File: src/rtl/cdc_sync_debounce.sv
// cdc_sync_debounce
//   Multi-channel synchronizer plus stability filter for slow asynchronous
//   control/status lines (HPD, lock flags, buttons, straps). Each channel runs
//   through a STAGES-deep flop chain. A new level is accepted only after the
//   synchronized value has differed from the current output for FILTER_CNT
//   consecutive cycles. Every accepted change emits a one-cycle rise or fall
//   pulse.
//
// Ports
//   clk_dst    in   1      destination clock, all logic on its rising edge
//   rst_n      in   1      synchronous active-low reset
//   sig_in     in   WIDTH  asynchronous inputs (each bit independent)
//   sig_out    out  WIDTH  filtered, synchronized level per channel
//   rise_pulse out  WIDTH  1-cycle pulse when sig_out[i] goes 0->1
//   fall_pulse out  WIDTH  1-cycle pulse when sig_out[i] goes 1->0
//   busy       out  1      any channel has a pending, not yet accepted change
module cdc_sync_debounce #(
  parameter int               WIDTH      = 4,
  parameter int               STAGES     = 2,
  parameter int               FILTER_CNT = 16,
  parameter logic [WIDTH-1:0] RESET_VAL  = '0
) (
  input  logic             clk_dst,
  input  logic             rst_n,
  input  logic [WIDTH-1:0] sig_in,
  output logic [WIDTH-1:0] sig_out,
  output logic [WIDTH-1:0] rise_pulse,
  output logic [WIDTH-1:0] fall_pulse,
  output logic             busy
);

  localparam int CW = (FILTER_CNT > 1) ? $clog2(FILTER_CNT) : 1;
  localparam logic [CW-1:0] CNT_MAX = CW'(FILTER_CNT - 1);

  (* ASYNC_REG = "TRUE" *) logic [WIDTH-1:0] sync_chain [STAGES];
  logic [WIDTH-1:0] s_p0;
  logic [CW-1:0]    cnt [WIDTH];

  // Synchronized value seen by the filter.
  assign s_p0 = sync_chain[STAGES-1];

  // Pending change = synchronized level disagrees with accepted level.
  assign busy = |(s_p0 ^ sig_out);

  always_ff @(posedge clk_dst) begin
    if (!rst_n) begin
      for (int k = 0; k < STAGES; k++) sync_chain[k] <= RESET_VAL;
      sig_out    <= RESET_VAL;
      rise_pulse <= '0;
      fall_pulse <= '0;
      for (int i = 0; i < WIDTH; i++) cnt[i] <= '0;
    end else begin
      // Synchronizer chain stage boundary.
      sync_chain[0] <= sig_in;
      for (int k = 1; k < STAGES; k++) sync_chain[k] <= sync_chain[k-1];

      // Filter / acceptance stage boundary.
      rise_pulse <= '0;
      fall_pulse <= '0;
      for (int i = 0; i < WIDTH; i++) begin
        if (s_p0[i] == sig_out[i]) begin
          // Input returned to the accepted level: abandon the pending change.
          cnt[i] <= '0;
        end else if (cnt[i] == CNT_MAX) begin
          sig_out[i]    <= s_p0[i];
          rise_pulse[i] <= s_p0[i];
          fall_pulse[i] <= ~s_p0[i];
          cnt[i]        <= '0;
        end else begin
          cnt[i] <= cnt[i] + CW'(1);
        end
      end
    end
  end

endmodule

File: config.mk
export PLATFORM = asap7
export DESIGN_NAME = cdc_sync_debounce
export DESIGN_NICKNAME = d
export VERILOG_FILES = /design/src/rtl/cdc_sync_debounce.sv
export SDC_FILE = /design/constraint.sdc
export NUM_CORES = 1
export LEC_CHECK = 0
export BUFFER_PORTS_ARGS = -buffer_cell BUFx4_ASAP7_75t_R
export CORE_MARGIN = 1.2
export CORE_UTILIZATION = 60
export CORNER = TC
export CTS_CLUSTER_SIZE = 25
export DETAILED_ROUTE_END_ITERATION = 7
export PLACE_DENSITY = 0.8
export SLEW_MARGIN = 0
export SYNTH_ARGS = -nofsm -noshare
export SYNTH_HDL_FRONTEND = slang
export SYNTH_SLANG_ARGS = --single-unit
File: constraint.sdc
# times in ps, capacitances in fF
create_clock -name clk_dst -period 555 [get_ports clk_dst]
set_clock_uncertainty 15 [all_clocks]
set_input_delay 55.5 -clock clk_dst [delete_from_list [all_inputs] [get_ports clk_dst]]
set_output_delay 55.5 -clock clk_dst [all_outputs]
set_load 2 [all_outputs]
Word level (Yosys, flattened, before mapping)

Memory sizes are Yosys's and may differ from the RTL's.
Cells that the tools add are included.

Bits in registers: 12
Bits in writable memories: 24
Input port bits: 6
Output and inout port bits: 13
Logic and storage cells: 123
Memories: 2

$add $sub $neg: 4
Equality and inequality tests: 8
Muxes and demuxes: 60
Bitwise operators: 28
Reductions and logical operators: 9

Memories:

| memory     | words | width | read ports | clocked after Yosys merged registers in | wr ports | RTL line | RTL |
|---|---|---|---|---|---|---|---|
| cnt        | 4     | 4     | 4          | 0                                       | 4        | 37       | `logic [CW-1:0] cnt [WIDTH];` |
| sync_chain | 2     | 4     | 2          | 0                                       | 2        | 35       | `(* ASYNC_REG = "TRUE" *) logic [WIDTH-1:0] sync_chain [STAGES];` |

Operators by type and width:

| operator              | count |
|---|---|
| $mux W4               | 14 |
| $mux W1               | 46 |
| $add A4 B1 Y4 const B | 4 |
| $eq A4 B4 Y1 const B  | 4 |
| $or A1 B1 Y1          | 14 |
| $not A1 Y1            | 13 |
| $reduce_or A3 Y1      | 4 |
| $reduce_and A2 Y1     | 4 |
| $eq A1 B1 Y1          | 4 |
| $reduce_or A4 Y1      | 1 |
| $xor A4 B4 Y4         | 1 |

Depth between registers and ports, before layout

Gate-level depths: netlist (run 1).

Depth in word-level cells: 7
Gate-level depth with buffers: 3
Depth with buffers taken out: 3

Worst setup path after synthesis (run 1)

Ideal clock, no wire load.

Path kind: register -> output
From: memory sync_chain[1][3] (netlist: sync_chain[0][7])
To: output port busy
Arrival time: 133.6 ps
Required time: 484.5 ps
Slack: 350.9 ps
Stages on the path, launching flop included: 3
Path buffers: 0
Path through: DFFHQNx1 -> XOR2x1 -> OR4x1

RTL lines:

| element            | RTL line | RTL |
|---|---|---|
| start: declaration | 35       |  |
| end: declaration   | 29       | `output logic busy` |

==> results_dict.tcl, run 1 <==
set metrics [dict create \
    status "complete, no violations" \
    setup_viol 0 \
    hold_violations 0 \
    rsz0062_at_grt "no" \
    portBuffers 18 \
    path_max_fanout 4 \
    synth_largest_area_cell "DFFHQNx1" \
    p_leak_nw 20.77 \
    comb_power_share_pct 4.3 \
    grt_max_degree 25 \
    yosysTopAreaCellShare_pct 55.68 \
    first_iter_violations 7 \
    switching_share_pct 21.95 \
    async_flop_share_pct 0 \
    hold_path.class "input port to flop" \
    cts_tree "done" \
    p_per_area_nw_per_um2 5677 \
    ys_warn_count 1 \
    totalWireLength_um 259 \
    drt-wirelength-per-cell_um 1.328 \
    p_int_mw 0.09934 \
    dr.pass1.iters 4 \
    cts_max_path_buffers 2 \
    vias 1088 \
    grt_pass1_wl_um 466 \
    place.gp.congestion 0.4832 \
    n_antenna_cell 0 \
    synthToLayoutAreaGrowth_pct 18.95 \
    die_h_um 8.005 \
    overflow 0 \
    ys_ff_latch 36 \
    clk_pin_slew_ps 34 \
    h-tree-depth 2 \
    min_period_ps 294.6 \
    min_period_over_period_pct 53.07 \
    cap_violations 0 \
    num_rows 20 \
    fp.dieArea_sq_um 64.08 \
    worstSetupPathType "flop to output port" \
    drc_errors 0 \
    yosysMostFrequentCell "DFFHQNx1" \
    cts_resized 0 \
    synth_common_cells "DFFHQNx1, AND3x1, INVx1" \
    fillerInstances 123 \
    fin_nets 160 \
    postCtsSetupBuffers 0 \
    clock_sinks 36 \
    drive_gt1_share_pct 36.13 \
    syn_area_sq_um 18.85 \
    first_global_vias 1093 \
    finalSetupTns_ps 0 \
    max_freq_mhz 3395 \
    setup_ws_ps 260.4 \
    via_per_inst 5.579 \
    power_frac_seq_pct 61.2 \
    crit_arrival_ps 224 \
    setup.worst_path.start_class "flop" \
    slew_headroom_pct 84.01 \
    place_ws_ps 324.5 \
    max_slew.worst_pin.slew_ps 51.18 \
    syn_avg_cell_area_sq_um 0.1439 \
    slew_violations 0 \
    io_pins 19 \
    cts_made_buffers 5 \
    p_switching_mw 0.02794 \
    synthTopCellsByArea "DFFHQNx1, AND3x1, XOR2x2, AND2x2, INVx1" \
    post-dp-hpwl_um 200 \
    dpl_cell_area_sq_um 21.71 \
    clock_latency_ps 53 \
    ys_seq_area_share_pct 55.68 \
    clock-root-buffer "BUFx2" \
    start_util_pct 62.77 \
    synth_ff_type "DFFHQNx1" \
    synthCells 131 \
    core_area_sq_um 30.03 \
    yosys.cell_types.count 16 \
    clockPowerShare_pct 34.5 \
    cts_hold_buffers 0 \
    die_w_um 8.005 \
    drtAntennaViolNets 0 \
    final_area_sq_um 22.42 \
    worst-endpoint-required_ps 485 \
    synth_nets 137 \
    crit_path_end_kind "output port" \
    ir_worst_vdd_v 0.003302 \
    grt_usage_pct 5.607 \
]
sequential cells by signal, summed over array words and instances, names as in the netlist:
name and count:
cnt 16, sync_chain 8, fall_pulse 4, rise_pulse 4
sig_out 4
worst paths after layout:
| check | start | endpoint | slack (ps) | cells after the start |
|---|---|---|---|---|
| setup / recovery | sync_chain[0][5] | busy | 260 | 3 |
| setup reg to reg | cnt[0][1] | sig_out[0] | 357 | 3 |
| hold / removal | sig_in[1] | sync_chain[0][1] | 10 | 2 |
| hold reg to reg | sync_chain[0][2] | sync_chain[0][6] | 39 | 2 |
cell usage in the layout, fill, tap and decap left out, drive strengths merged:
master and count:
OAI21 4, XOR2 8, DFFHQN 36, NAND2 4, OR3 4, NOR2 4
OA21 2, AND2 12, OR4 5, OA211 3, OR2 3, INV 21
BUF 25, AND3 24
critical path, cell delays in order (launching register included):
cell and delay (ps):
DFFHQNx1 65, XOR2x2 36, OR4x1 40, BUFx4 29
power by group through the flow:
| stage | logic, mW | registers, mW | clock network (mW) |
|---|---|---|---|
| 2_1_floorplan | 0.00392 | 0.0812 | 0 |
| 3_3_place_gp | 0.00541 | 0.0813 | 0 |
| 3_5_place_dp | 0.00547 | 0.0813 | 0 |
| 4_1_cts | 0.00552 | 0.0779 | 0.0447 |
| 5_1_grt | 0.00584 | 0.0779 | 0.0472 |
| 6_report | 0.00547 | 0.0779 | 0.0439 |
layer usage:
layer | track usage, % | routed length [um] | up-vias | share of wire (%)
M1 | - | - | 464 | -
M5 | 2.413 | 8 | 0 | 3.1
M2 | 11.04 | 102 | 565 | 39
M7 | 0 | 0 | - | 0
M6 | 0 | 0 | 0 | 0
M3 | 10.96 | 132 | 46 | 51
M4 | 3.100 | 16 | 13 | 6.2
metrics by stage:
step                      cells  power [mW]  util [%]  hold WS (ps)
after floorplan             131     0.08512         -         45.31
after global placement      187     0.08668     72.28         46.32
after detailed placement    187     0.08678     72.28         46.27
after CTS                   195      0.1281     74.66         8.663
after global routing        195      0.1310     74.66         5.071
final                       195      0.1273     74.66         10.17
cell type report:
| class | instances | area, sq um | share of cell area, % |
|---|---|---|---|
| Sequential cell | 36 | 10.50 | 46.81 |
| Multi-Input combinational cell | 73 | 7.334 | 32.70 |
| Timing Repair Buffer | 18 | 1.837 | 8.192 |
| Tap cell | 40 | 1.166 | 5.202 |
| Inverter | 20 | 0.8748 | 3.901 |
| Clock buffer | 7 | 0.6415 | 2.861 |
| Clock inverter | 1 | 0.07290 | 0.3251 |
logic make-up after synthesis:
| group | Yosys count | synth area share (%) |
|---|---|---|
| AOI/OAI and AO/OA | 9 | 5.414 |
| DFF | 36 | 55.68 |
| and+or+nand+nor | 56 | 26.60 |
| buffers and inverters | 22 | 5.414 |
| xor gates and xnor gates | 8 | 6.883 |
(Power assumes the default switching activity.)
==> run 2, diff against run 1 <==
--- a/config.mk
+++ b/config.mk
@@ -7,11 +7,11 @@
 export LEC_CHECK = 0
 export BUFFER_PORTS_ARGS = -buffer_cell BUFx4_ASAP7_75t_R
 export CORE_MARGIN = 1.2
-export CORE_UTILIZATION = 60
+export CORE_UTILIZATION = 56
 export CORNER = TC
 export CTS_CLUSTER_SIZE = 25
 export DETAILED_ROUTE_END_ITERATION = 7
-export PLACE_DENSITY = 0.8
+export PLACE_DENSITY = 0.75
 export SLEW_MARGIN = 0
 export SYNTH_ARGS = -nofsm -noshare
 export SYNTH_HDL_FRONTEND = slang
==> constraint.sdc (replaced) <==
# times in ps, capacitances in fF
create_clock -name clk_dst -period 295 [get_ports clk_dst]
set_clock_uncertainty 15 [all_clocks]
set_input_delay 29.5 -clock clk_dst [delete_from_list [all_inputs] [get_ports clk_dst]]
set_output_delay 29.5 -clock clk_dst [all_outputs]
set_load 2 [all_outputs]
==> results_dict.tcl, run 2 (same netlist as run 1, synthesis figures left out) <==
set metrics [dict create \
    hold_path.class "input port to flop" \
    worst-endpoint-required_ps 251 \
    die_w_um 8.202 \
    setup_viol 0 \
    fp.dieArea_sq_um 67.27 \
    hold_violations 0 \
    finalSetupTns_ps 0 \
    place_ws_ps 91.79 \
    grt_usage_pct 5.409 \
    first_global_vias 1090 \
    final_common_cell "DFFHQNx1" \
    crit_arrival_ps 220 \
    largest_reg_flops 16 \
    dr.pass1.iters 3 \
    drc_errors 0 \
    cts_resized 0 \
    cap_violations 0 \
    setup_ws_ps 30.22 \
    min_period_over_period_pct 89.76 \
    first_iter_violations 10 \
    postCtsSetupBuffers 0 \
    drtAntennaViolNets 0 \
    via_per_inst 5.363 \
    clock_latency_ps 52 \
    crit_path_end_kind "output port" \
    vias 1094 \
    h-tree-depth 2 \
    p_per_area_nw_per_um2 11050 \
    n_antenna_cell 0 \
    setup.worst_path.start_class "flop" \
    drive_gt1_share_pct 39.63 \
    power_mw 0.2571 \
    slew_headroom_pct 83.72 \
    place.gp.congestion 0.4748 \
    portBuffers 18 \
    ir_worst_vdd_v 0.006446 \
    layout_common_cells "DFFHQNx1, AND3x1, INVx1" \
    p_leak_nw 21.68 \
    fillerInstances 137 \
    drt-wirelength-per-cell_um 1.343 \
    regArea_sq_um 10.50 \
    grt_pass1_wl_um 456 \
    regMostFlops "cnt" \
    cts_max_path_buffers 2 \
    overflow 0 \
    post-route-util_pct 75.24 \
    min_period_ps 264.8 \
    start_util_pct 60.99 \
    slew_violations 0 \
    totalWireLength_um 274 \
    clk_pin_slew_ps 33 \
    max_slew.worst_pin.slew_ps 52.11 \
    path_max_fanout 4 \
    reg.largest.list "cnt x16, sync_chain x8" \
    core_area_sq_um 30.91 \
    worstSetupPathType "flop to output port" \
    clock_sinks 36 \
    multiInputGateArea_sq_um 7.334 \
    cts_made_buffers 5 \
    status "complete, no violations" \
    clock-root-buffer "BUFx2" \
    cts_tree "done" \
    max_freq_mhz 3777 \
    io_pins 19 \
    die_h_um 8.202 \
    rsz0062_at_grt "no" \
    synthToLayoutAreaGrowth_pct 23.36 \
    fin_nets 169 \
    post-dp-hpwl_um 205.9 \
    grt_max_degree 25 \
    num_rows 20 \
]
[run 2: changes by cell type in the layout (fill, tap and decap cells not counted), sizes merged]
cell,before,now
BUF,25,35
INV,21,20
[run 2: report_power, final]
part           internal [mW]  switching [mW]  leakage (nW)
registers              0.145         0.00168          7.94
logic                0.00749         0.00481          12.6
clock network         0.0516          0.0465          1.09
total                  0.204          0.0530          21.7
[run 2: metrics by stage]
step                instance area [sq um]  cells  hold slack (ps)
floorplan                           18.85    131            20.55
global placement                    21.71    187            45.01
detailed placement                  21.71    187            45.27
CTS                                 22.96    200         0.009569
global route                        23.26    204            14.77
finish                              23.26    204            16.85
[run 2: worst paths after layout]
path,from,to,slack [ps],cells after the start
min,rst_n,cnt[0][1],17,3
min reg2reg,sync_chain[0][1],sync_chain[0][5],41,2
max,sync_chain[0][4],busy,30,3
max reg2reg,cnt[1][0],sig_out[1],99,3
[run 2: critical path: stages, from the launching register on]
cell	delay [ps]
DFFHQNx1	65
XOR2x2	36
OR4x1	39
BUFx4	28
[run 2: routing by layer]
layer  vias up  track usage (%)  part of all wire (%)  routed length [um]
M7           -                0                     0                   0
M6           0                0                     0                   0
M5           0            3.093                   4.4                  12
M4          15            2.741                   6.6                  18
M3          43            11.03                    52                 142
M2         554            9.786                    36                 100
M1         482                -                     -                   -
[run 2: final cells by class]
class                   instances  area share [%]
flip-flops and latches         36           45.14
multi-input cells              73           31.54
repair buffers                 27           10.72
well taps                      40           5.016
clock buffers                   8           3.824
inverters                      20           3.762
[run 2: timing repair]
| item | 4_1_cts | 5_1_grt |
|---|---|---|
| setup endpoints to repair | 0 | 0 |
| hold buffers | 5 | 4 |
| endpoints found under the hold margin | 11 | 4 |
